### config.mk
export PLATFORM = asap7
export DESIGN_NAME = pwm_duty_generator
export DESIGN_NICKNAME = d
export VERILOG_FILES = /design/src/rtl/pwm_duty_generator.sv
export SDC_FILE = /design/constraint.sdc
export NUM_CORES = 1
export LEC_CHECK = 0
export ABC_AREA = 1
export BUFFER_PORTS_ARGS = -buffer_cell BUFx2_ASAP7_75t_R
export CAP_MARGIN = 0
export CORE_MARGIN = 1.5
export CORE_UTILIZATION = 38
export CORNER = TC
export CTS_BUF_LIST = BUFx8_ASAP7_75t_R
export CTS_CLUSTER_SIZE = 20
export DETAILED_ROUTE_END_ITERATION = 12
export MAX_ROUTING_LAYER = M5
export PLACE_DENSITY = 0.61
export SLEW_MARGIN = 20
export SYNTH_ARGS = -nofsm -noshare
export SYNTH_HDL_FRONTEND = slang
export SYNTH_SLANG_ARGS = --single-unit
### constraint.sdc
# times in ps, capacitances in fF
create_clock -name clk -period 1015 [get_ports clk]
set_input_delay 203 -clock clk [delete_from_list [all_inputs] [get_ports clk]]
set_output_delay 203 -clock clk [all_outputs]
set_load 0.5 [all_outputs]
### src/rtl/pwm_duty_generator.sv
// ---------------------------------------------------------------------------
// pwm_duty_generator
//
// Generates a PWM waveform whose high time per period equals the applied
// duty value. A period is MAX clock cycles long. Duty updates are
// double-buffered: a loaded value waits in a shadow register and is applied
// at the next period boundary, so a period never changes shape mid-way.
// Dropping enable lets the current period finish (DRAIN) before idling.
//
// Ports:
//   clk          - system clock, rising edge
//   reset        - asynchronous active-low reset
//   enable       - run request, level-sensitive
//   duty_in      - new duty value (high cycles per period)
//   duty_load    - capture strobe for duty_in, sampled every edge
//   pwm_out      - PWM waveform (registered)
//   period_start - pulse in the count==0 cycle of every running period
//   duty_active  - duty value applied to the current period
//   pending      - a loaded duty is waiting for the next boundary
//   running      - high in RUN and DRAIN
// ---------------------------------------------------------------------------
module pwm_duty_generator #(
    parameter int WIDTH = 8,
    parameter int MAX   = 255
) (
    input  logic             clk,
    input  logic             reset,
    input  logic             enable,
    input  logic [WIDTH-1:0] duty_in,
    input  logic             duty_load,
    output logic             pwm_out,
    output logic             period_start,
    output logic [WIDTH-1:0] duty_active,
    output logic             pending,
    output logic             running
);

    typedef enum logic [1:0] {
        S_IDLE  = 2'd0,
        S_RUN   = 2'd1,
        S_DRAIN = 2'd2
    } state_t;

    localparam logic [WIDTH-1:0] LAST = WIDTH'(MAX - 1);
    localparam logic [WIDTH-1:0] MAXV = WIDTH'(MAX);

    state_t           r_state;
    logic [WIDTH-1:0] r_count;
    logic [WIDTH-1:0] r_shadow;
    logic [WIDTH-1:0] r_active;
    logic             r_pending;
    logic             r_pwm;
    logic             r_pstart;

    logic             w_at_last;
    logic             w_boundary;
    state_t           w_state_nxt;
    logic [WIDTH-1:0] w_count_nxt;
    logic [WIDTH-1:0] w_active_nxt;
    logic [WIDTH-1:0] w_shadow_nxt;
    logic             w_pending_nxt;
    logic [WIDTH-1:0] w_duty_eff;
    logic             w_run_nxt;

    assign w_at_last = (r_count == LAST);

    // A boundary is the edge that starts a new running period: leaving IDLE
    // with enable, or wrapping while enable is still requested. Wrapping
    // into IDLE is deliberately not a boundary, so no shadow transfer there.
    assign w_boundary = enable && ((r_state == S_IDLE) || w_at_last);

    always_comb begin
        w_state_nxt = r_state;
        w_count_nxt = r_count;
        if (r_state == S_IDLE) begin
            w_count_nxt = '0;
            if (enable) begin
                w_state_nxt = S_RUN;
            end
        end else if (enable) begin
            // RUN keeps running; DRAIN resumes RUN without restarting count
            w_state_nxt = S_RUN;
            w_count_nxt = w_at_last ? '0 : r_count + 1'b1;
        end else if (w_at_last) begin
            w_state_nxt = S_IDLE;
            w_count_nxt = '0;
        end else begin
            w_state_nxt = S_DRAIN;
            w_count_nxt = r_count + 1'b1;
        end
    end

    always_comb begin
        w_active_nxt  = r_active;
        w_shadow_nxt  = r_shadow;
        w_pending_nxt = r_pending;
        if (w_boundary && duty_load) begin
            // bypass: the value loaded on the boundary applies immediately
            w_active_nxt  = duty_in;
            w_shadow_nxt  = duty_in;
            w_pending_nxt = 1'b0;
        end else if (w_boundary) begin
            if (r_pending) begin
                w_active_nxt  = r_shadow;
                w_pending_nxt = 1'b0;
            end
        end else if (duty_load) begin
            w_shadow_nxt  = duty_in;
            w_pending_nxt = 1'b1;
        end
    end

    // Duty at or above MAX means no low cycle in the period
    assign w_duty_eff = (w_active_nxt >= MAXV) ? MAXV : w_active_nxt;
    assign w_run_nxt  = (w_state_nxt != S_IDLE);

    always_ff @(posedge clk or negedge reset) begin
        if (!reset) begin
            r_state   <= S_IDLE;
            r_count   <= '0;
            r_shadow  <= '0;
            r_active  <= '0;
            r_pending <= 1'b0;
            r_pwm     <= 1'b0;
            r_pstart  <= 1'b0;
        end else begin
            r_state   <= w_state_nxt;
            r_count   <= w_count_nxt;
            r_shadow  <= w_shadow_nxt;
            r_active  <= w_active_nxt;
            r_pending <= w_pending_nxt;
            // outputs registered from next-cycle values so they line up
            // with the count they describe
            r_pwm     <= w_run_nxt && (w_count_nxt < w_duty_eff);
            r_pstart  <= w_run_nxt && (w_count_nxt == '0);
        end
    end

    assign pwm_out      = r_pwm;
    assign period_start = r_pstart;
    assign duty_active  = r_active;
    assign pending      = r_pending;
    assign running      = (r_state != S_IDLE);

endmodule

==> out/summary.txt, run 1 <==
Core area = 71.0 µm²
WL final = 478 µm
Cell mode on critical path = NOR2x2
Critical Path AT = 460 ps
Post-synthesis sequential area ratio = 0.399
Pins Over Slew Limit = 0
Fraction of layout instances using a drive strength above 1 = 0.208
Leading area contributor after synthesis = DFFASRHQNx1
Largest net degree at the start of global routing = 30
Vias per cell = 5.32
Buf/Inv on CP = 1
Synthesis-to-finish area growth = 19.5%
Power Total = 0.000103 W
Worst path max stage delay = 64 ps
Worst r2r path cells = 13
Post-route setup TNS = 0 ps
Vias = 1,735
Peak Freq = 2.32 GHz
Setup crit start kind = input pin
Yosys warning total = 1
Fin Clk Skew = 1.81 ps
Synth area leaders = DFFASRHQNx1 (40%), NOR2x1 (10%), OAI21x1 (7.6%)
Setup Buffers After CTS = 0
Longest Clk Path Bufs = 2
Power density cells = 3130 nW/µm²
R2r setup slk = 599 ps
Drt first-iter violations = 24
Synthesized cell area = 27.5 µm²
Pleak = 20.9 nW
Synth cell count leaders = INVx1 (40), NOR2x1 (33), DFFASRHQNx1 (29)
Yosys top cell area share = 0.399
# Max-Cap Violations = 0
Num rows = 31
Drt first pass iters = 2
Crit path depth = 9
Root Driver = BUFx8
I/O Buffers = 23
Number of global-route vias before repair = 1,706
Final hold vios = 0
Count of different cell masters after synthesis = 26
Status = finished clean
Predominant post-synthesis flop cell = DFFASRHQNx1
Cells after synthesis = 211
First-pass GRT wire length = 803 µm
Critical Path RT = 1043 ps
Die ar. = 133 µm²
Total CTS buffers = 5
Flops & latches, synth = 29
Critical Path End Type = flop
Worst Hold Class = reg2reg
Worst setup endpoint = pwm_out$_DFF_PN0_
Slew HR = 0.566
Die height = 11.5 µm
Htree depth = 2
Post_cts resized = 0
GPL Wtd Cong = 0.535
Cts hold-fix bufs = 0
IO Count = 24
Nets = 276
Period minus WS final = 432 ps
CP Cell Sequence = BUFx2 > NAND3x2 > OR2x2 > OAI21x1 > XOR2x2 > NOR2x1 > NAND2x1 > NOR2x2 > NOR2x2
RR Endpoint = pwm_out$_DFF_PN0_
Chip width = 11.5 µm
Post-route clock period utilization = 0.425
RSZ-0062 raised after global routing = no
Worst r2r src = r_count[0]$_DFF_PN0_
Aggregate global-route resource usage = 0.0614
Peak supply drop = 580 µV
Antenna cell count = 0
Antenna viol nets, final = 0
Syn_area_per_cell = 0.130 µm²
Worst-Margin Slew = 139 ps
Asr flop ratio synth = 1.00
Detailed Place HPWL = 387 µm
CTS tree = built
Crit Path Category = in2reg
CP max-delay cell = NAND3x2
Clock-pin slew on the worst setup and hold paths = 13 ps
Drt drc = 0
Cell with the most instances after synthesis = INVx1
Worst-skew pair later-pin latency = 46 ps
Gr ovfl total = 0
Drt wl/cell = 1.47 µm
Initial core utilization = 0.388
Setup violations, final = 0
CTS sink cnt = 29
Critical Path Start = duty_load
CP max FO = 22
Top delay family on crit path = simple AND/OR/NAND/NOR gates
## worst min-delay path, stage by stage, from the launching register on
cell,delay [ps]
DFFASRHQNx1,56
NOR2x1,11
AO21x1,18
## area by class of cell
type                    instances  area, µm²
clock buffers                   6       1.05
inverters                      43       2.04
multi-input cells             133       14.0
tie cells                      29       1.27
repair buffers                 23       1.68
well taps                      62       1.81
fillers                       390       38.1
flip-flops and latches         29       11.0
clock inverters                 1     0.0437
## sequential cells by signal, indices dropped and copies added (netlist names)
name / count
duty_active: 8
pending: 1
period_start: 1
pwm_out: 1
r_count: 8
r_shadow: 8
r_state: 2
## worst min path at each step
stage | startpoint | end | slack [ps] | depth (start not counted)
floorplan | r_shadow[3]$_DFFE_PN0P_ | r_shadow[3]$_DFFE_PN0P_ | 70 | 2
global placement | r_shadow[3]$_DFFE_PN0P_ | r_shadow[3]$_DFFE_PN0P_ | 72 | 2
detailed placement | r_shadow[3]$_DFFE_PN0P_ | r_shadow[3]$_DFFE_PN0P_ | 72 | 2
CTS | r_shadow[3]$_DFFE_PN0P_ | r_shadow[3]$_DFFE_PN0P_ | 72 | 2
global route | r_shadow[3]$_DFFE_PN0P_ | r_shadow[3]$_DFFE_PN0P_ | 75 | 2
finish | r_shadow[3]$_DFFE_PN0P_ | r_shadow[3]$_DFFE_PN0P_ | 73 | 2
## metal layers
metal | vias to the layer above | routed length [µm] | global-route usage
M2 | 939 | 201 | 0.104
M3 | 54 | 230 | 0.0925
M7 | - | 0 | -
M6 | 0 | 0 | -
M5 | 0 | 19 | 0.0181
M4 | 19 | 27 | 0.0155
M1 | 723 | - | -
## cells by family after synthesis
family	Yosys count	share of synthesized area
and+or+nand+nor	83	0.298
AOI/OAI and AO/OA	45	0.182
buffers and inverters	48	0.0900
DFF	29	0.399
xor gates and xnor gates	5	0.0291
other	1	0.00159
## metrics by stage
step	instances	util	hold slack [ps]	instance area, µm²	setup slack, ps
final	326	0.464	72.6	32.9	583
after global routing	326	0.464	75.3	32.9	572
after detailed placement	319	0.448	72.2	31.8	537
after floorplan	239	-	69.8	28.8	582
after CTS	326	0.464	72.4	32.9	584
after global placement	319	0.448	71.6	31.8	538
## cells in the final DEF (no fill, tap or decap), drive strengths merged, types with 7 or more instances in the layout
cell type / Yosys / final
AND2: 7 / 7
AO21: 14 / 14
AOI21: 9 / 9
BUF: 5 / 29
DFFASRHQN: 29 / 29
INV: 43 / 44
NAND2: 22 / 22
NOR2: 38 / 38
OAI21: 18 / 18
TIEHI: 1 / 29
## power breakdown
part / internal, W / total, W / leakage [nW] / switching (W)
sequential: 0.0000331 / 0.0000374 / 4.95 / 0.00000429
combinational: 0.0000141 / 0.0000337 / 14.5 / 0.0000196
clock: 0.0000201 / 0.0000318 / 1.46 / 0.0000117
total: 0.0000673 / 0.000103 / 20.9 / 0.0000356
Note: power is estimated with default switching activity, not from simulation.
==> run 2: changes to the inputs <==
==> constraint.sdc (replaced) <==
# times in ps, capacitances in fF
create_clock -name clk -period 410 [get_ports clk]
set_input_delay 82 -clock clk [delete_from_list [all_inputs] [get_ports clk]]
set_output_delay 82 -clock clk [all_outputs]
set_load 0.5 [all_outputs]
==> out/summary.txt, run 2 (same netlist as run 1, synthesis figures left out) <==
Finished Core Util = 0.468 (+0.00473)
Number of global-route vias before repair = 1,707 (+0.059%)
Worst path max stage delay = 82 ps (+18 ps)
Critical Path RT = 439 ps (-605 ps)
CP Cell Sequence = INVx4 > NOR2x2 > NAND2x1 > OAI21x1 > NAND2x2 > NOR2x1 > NOR2x1 > OAI21x1 > XOR2x2 > NOR2x1 > NAND2x1 > NOR2x2 > NOR2x2
Antenna cell count = 0 (unchanged)
IO Count = 24 (unchanged)
Setup crit start kind = flop
Commonest non-fill, non-tap cells in the layout = INVx1 (41), NOR2x1 (33), DFFASRHQNx1 (29), TIEHIx1 (29), BUFx2 (23)
RSZ-0062 raised after global routing = no
Period minus WS final = 383 ps
Aggregate global-route resource usage = 0.0592 (-0.00221)
Final hold vios = 0 (unchanged)
Antenna viol nets, final = 0 (unchanged)
Initial core utilization = 0.388 (unchanged)
GPL Wtd Cong = 0.563 (+5.4%)
Worst Hold Class = in2reg
Critical Path End Type = flop
Post-route clock period utilization = 0.933
Nets = 279 (+1.1%)
Pleak = 21.3 nW (+2.0%)
Setup violations, final = 0 (unchanged)
Core area = 71.0 µm² (unchanged)
Worst-Margin Slew = 132 ps (-6.67 ps)
First-pass GRT wire length = 785 µm (-2.2%)
Gr ovfl total = 0 (unchanged)
Critical Path AT = 411 ps (-49 ps)
Post-route setup TNS = 0 ps (unchanged)
CTS tree = built
Root Driver = BUFx8
Top delay family on crit path = simple AND/OR/NAND/NOR gates
Total CTS buffers = 5 (unchanged)
Vias = 1,741 (+0.35%)
Peak Freq = 2.61 GHz
Detailed Place HPWL = 396 µm (+2.3%)
Synthesis-to-finish area growth = 20.7%
Vias per cell = 5.28 (-0.87%)
Power density cells = 7780 nW/µm² (+150%)
Drt first pass iters = 2 (unchanged)
Chip width = 11.5 µm (unchanged)
Fraction of layout instances using a drive strength above 1 = 0.220 (+0.0118)
Buf/Inv on CP = 1 (unchanged)
Drt drc = 0 (unchanged)
CTS sink cnt = 29 (unchanged)
Die height = 11.5 µm (unchanged)
Cts hold-fix bufs = 0 (unchanged)
Crit Path Category = reg2reg
Peak supply drop = 2420 µV (+320%)
Clock-pin slew on the worst setup and hold paths = 13 ps (about the same)
Fin Clk Skew = 1.94 ps (+0.131 ps)
Drt wl/cell = 1.45 µm (-1.4%)
WL final = 477 µm (-0.21%)
Status = finished clean
Pins Over Slew Limit = 0 (unchanged)
Commonest non-fill, non-tap cell in the layout = INVx1
Htree depth = 2 (unchanged)
Setup Buffers After CTS = 0 (unchanged)
Post_cts resized = 0 (unchanged)
I/O Buffers = 23 (unchanged)
Largest net degree at the start of global routing = 30 (unchanged)
R2r setup slk = 27 ps (-571 ps)
Die ar. = 133 µm² (unchanged)
Worst-skew pair later-pin latency = 46 ps (about the same)
Num rows = 31 (unchanged)
Longest Clk Path Bufs = 2 (unchanged)
Drt first-iter violations = 36 (+50%)
Slew HR = 0.587 (+0.0208)
CP max-delay cell = DFFASRHQNx1
# Max-Cap Violations = 0 (unchanged)
Hold WS = 52.9 ps (-19.7 ps)
CP max FO = 7 (-68%)
-- run 2: metrics by stage --
| step | setup WS (ps) | instance area [µm²] | total power, W | instances |
|---|---|---|---|---|
| CTS | 26.2 | 33.2 | 0.000262 | 330 |
| detailed placement | 28.3 | 32.1 | 0.000180 | 322 |
| global placement | 36.7 | 32.1 | 0.000179 | 322 |
| finish | 27.5 | 33.2 | 0.000258 | 330 |
| global route | 9.64 | 33.2 | 0.000269 | 330 |
| floorplan | 54.2 | 28.8 | 0.000160 | 239 |
-- run 2: power breakdown --
| group | internal (W) | leakage, nW | switching [W] |
|---|---|---|---|
| clock | 0.0000508 | 1.53 | 0.0000304 |
| combinational | 0.0000355 | 14.8 | 0.0000495 |
| sequential | 0.0000819 | 4.95 | 0.0000101 |
| total | 0.000168 | 21.3 | 0.0000901 |
-- run 2: worst register-to-register path, stage delays in order (launching register included) --
cell         delay, ps
DFFASRHQNx1         82
INVx4               18
NOR2x2              11
NAND2x1             15
OAI21x1             34
NAND2x2             41
NOR2x1              34
NOR2x1              20
OAI21x1             17
XOR2x2              37
NOR2x1              12
NAND2x1             18
NOR2x2              15
NOR2x2              10
-- run 2: worst paths after layout --
| kind | cells past startpoint | start | endpoint |
|---|---|---|---|
| max in group asynchronous | 1 | reset | r_state[1]$_DFF_PN0_ |
| hold / removal | 1 | enable | r_state[0]$_DFF_PN0_ |
| setup reg to reg | 13 | r_count[0]$_DFF_PN0_ | pwm_out$_DFF_PN0_ |
| setup / recovery | 13 | r_count[0]$_DFF_PN0_ | pwm_out$_DFF_PN0_ |
| min in group asynchronous | 1 | reset | r_shadow[7]$_DFFE_PN0P_ |
| hold reg to reg | 2 | r_shadow[3]$_DFFE_PN0P_ | r_shadow[3]$_DFFE_PN0P_ |
-- run 2: final cells by class --
type / count / area (µm²)
Clock buffer: 6 / 1.05
Tie cell: 29 / 1.27
Fill cell: 377 / 37.7
Tap cell: 62 / 1.81
Clock inverter: 2 / 0.117
Sequential cell: 29 / 11.0
Timing Repair Buffer: 26 / 1.94
Inverter: 43 / 2.04
Multi-Input combinational cell: 133 / 14.0
-- run 2: metal layers --
metal	GRT usage	up-vias	wire, µm	share of wire
M5	0.0144	0	16	0.034
M7	-	-	0	0
M6	-	0	0	0
M3	0.0918	60	231	0.48
M1	-	731	-	-
M2	0.100	934	199	0.42
M4	0.0143	16	29	0.061
==> run 3: changes to the inputs <==
--- a/config.mk
+++ b/config.mk
@@ -7,15 +7,15 @@
 export LEC_CHECK = 0
 export ABC_AREA = 1
 export BUFFER_PORTS_ARGS = -buffer_cell BUFx2_ASAP7_75t_R
-export CAP_MARGIN = 0
+export CORE_ASPECT_RATIO = 1.2
 export CORE_MARGIN = 1.5
-export CORE_UTILIZATION = 38
+export CORE_UTILIZATION = 50
 export CORNER = TC
 export CTS_BUF_LIST = BUFx8_ASAP7_75t_R
 export CTS_CLUSTER_SIZE = 20
 export DETAILED_ROUTE_END_ITERATION = 12
 export MAX_ROUTING_LAYER = M5
-export PLACE_DENSITY = 0.61
+export PLACE_DENSITY = 0.74
 export SLEW_MARGIN = 20
 export SYNTH_ARGS = -nofsm -noshare
 export SYNTH_HDL_FRONTEND = slang
==> out/summary.txt, run 3 (same netlist as run 1, synthesis figures left out) <==
Antenna viol nets, final = 0 (unchanged)
Die ar. = 109 µm² (-18%)
WL final = 455 µm (-4.6%)
Vias = 1,798 (+3.3%)
Drt drc = 0 (unchanged)
Vias per cell = 5.53 (+4.9%)
Layout Cells excl Fill = 325 (-1.5%)
Worst Hold Launch = enable
Drt wl/cell = 1.40 µm (-3.1%)
RSZ-0062 raised after global routing = no
Die height = 11.1 µm (-3.3%)
Setup violations, final = 0 (unchanged)
R2r setup slk = 37 ps (+9 ps)
Placed instance count = 318 (-1.2%)
CTS tree = built
Post-route clock period utilization = 0.911 (-0.0224)
Fin Clk Skew = 1.88 ps (-0.0658 ps)
Cts hold-fix bufs = 0 (unchanged)
IO Count = 24 (unchanged)
Number of global-route vias before repair = 1,783 (+4.5%)
Critical Path RT = 438 ps (about the same)
Worst r2r src = r_count[0]$_DFF_PN0_
Crit Path Category = reg2reg
GPL Wtd Cong = 0.565 (+0.27%)
Chip width = 9.77 µm (-15%)
Longest Clk Path Bufs = 2 (unchanged)
Post-route setup TNS = 0 ps (unchanged)
Initial core utilization = 0.521 (+0.133)
CTS sink cnt = 29 (unchanged)
# Max-Cap Violations = 0 (unchanged)
Fraction of layout instances using a drive strength above 1 = 0.217 (-0.00292)
Synthesis-to-finish area growth = 20.0%
Min-Delay Endpoint = r_state[0]$_DFF_PN0_
Setup crit start kind = flop
Worst Hold Class = in2reg
# fillers = 320 (-15%)
Status = finished clean
Worst-Margin Slew = 125 ps (-7.29 ps)
Drt first-iter violations = 23 (-36%)
Grt M4 use = 0.0154 (+0.00110)
Total CTS buffers = 5 (unchanged)
Largest net degree at the start of global routing = 30 (unchanged)
Critical Path AT = 402 ps (-10 ps)
Slew HR = 0.610 (+0.0228)
Worst r2r path cells = 13 (unchanged)
Htree depth = 2 (unchanged)
M3 GRT Util = 0.121 (+0.0295)
Pins Over Slew Limit = 0 (unchanged)
Power density cells = 7720 nW/µm² (-0.78%)
Worst-skew pair later-pin latency = 46 ps (about the same)
Peak supply drop = 2050 µV (-16%)
Post_cts resized = 0 (unchanged)
Gr ovfl total = 0 (unchanged)
Grt peak-use layer = M3
Commonest non-fill, non-tap cell in the layout = INVx1
I/O Buffers = 23 (unchanged)
Pleak = 21.2 nW (-0.36%)
M2 GRT Util = 0.109 (+0.00892)
Antenna cell count = 0 (unchanged)
Root Driver = BUFx8
First-pass GRT wire length = 783 µm (-0.25%)
Aggregate global-route resource usage = 0.0718 (+0.0127)
Nets = 279 (unchanged)
Hold path cells = 1 (unchanged)
Peak Freq = 2.68 GHz (+2.5%)
Setup Buffers After CTS = 0 (unchanged)
Critical Path End Type = flop
Clock-pin slew on the worst setup and hold paths = 12 ps (about the same)
Drt first pass iters = 2 (unchanged)
Period minus WS final = 373 ps (-9.17 ps)
Core area = 52.9 µm² (-26%)
Detailed Place HPWL = 381 µm (-3.8%)
Commonest non-fill, non-tap cells in the layout = INVx1 (41), NOR2x1 (33), DFFASRHQNx1 (29), TIEHIx1 (29), BUFx2 (23)
CP max FO = 7 (unchanged)
Final hold vios = 0 (unchanged)
RR Endpoint = pwm_out$_DFF_PN0_
Num rows = 29 (-6.5%)
==> run 3: changes by cell type in the layout (fill, tap and decap cells not counted) <==
cell / before / now
INVx3: 1 / 0
==> run 3: metrics by stage <==
step                      cell area, µm²  setup WS, ps  utilization  power (W)  hold WS, ps
final                               33.0          36.6        0.625   0.000255         53.7
after global routing                33.0          18.7        0.625   0.000265         52.9
after CTS                           33.0          35.8        0.625   0.000257         52.9
after detailed placement            31.9          38.2        0.604   0.000179         72.6
after global placement              31.9          44.1        0.604   0.000179         71.7
after floorplan                     28.8          54.2            -   0.000160         60.8
==> run 3: how the worst max path moves through the flow <==
| stage | startpoint | endpoint | slack (ps) | cells past startpoint |
|---|---|---|---|---|
| after floorplan | r_count[0]$_DFF_PN0_ | pwm_out$_DFF_PN0_ | 54 | 14 |
| after global placement | r_count[0]$_DFF_PN0_ | pwm_out$_DFF_PN0_ | 44 | 13 |
| after detailed placement | r_count[0]$_DFF_PN0_ | pwm_out$_DFF_PN0_ | 38 | 13 |
| after CTS | r_count[0]$_DFF_PN0_ | pwm_out$_DFF_PN0_ | 36 | 13 |
| after global routing | r_count[0]$_DFF_PN0_ | pwm_out$_DFF_PN0_ | 19 | 13 |
| final | r_count[0]$_DFF_PN0_ | pwm_out$_DFF_PN0_ | 37 | 13 |
==> run 3: routing by layer <==
metal,routed length (µm),up-vias
M7,0,-
M6,0,0
M5,18,0
M4,26,19
M3,241,64
M2,168,985
M1,-,730
==> run 3: critical path, stage by stage, from the launching register on <==
cell         delay (ps)
DFFASRHQNx1          83
INVx4                18
NOR2x2               11
NAND2x1              14
OAI21x1              31
NAND2x2              37
NOR2x1               33
NOR2x1               19
OAI21x1              17
XOR2x2               37
NOR2x1               12
NAND2x1              17
NOR2x2               14
NOR2x2               10
==> run 3: final cells by class <==
type	count	area (µm²)	share of cell area
Multi-Input combinational cell	133	14.0	0.424
Sequential cell	29	11.0	0.333
Inverter	43	2.04	0.0618
Timing Repair Buffer	26	1.94	0.0587
Tap cell	58	1.69	0.0512
Tie cell	29	1.27	0.0384
Clock buffer	6	1.05	0.0318
Clock inverter	1	0.0437	0.00132
==> run 3: where the power goes <==
part           internal, W  total (W)  switching, W
Clock            0.0000499  0.0000777     0.0000279
Sequential       0.0000820  0.0000922     0.0000102
Combinational    0.0000355  0.0000850     0.0000495
Total             0.000167   0.000255     0.0000875
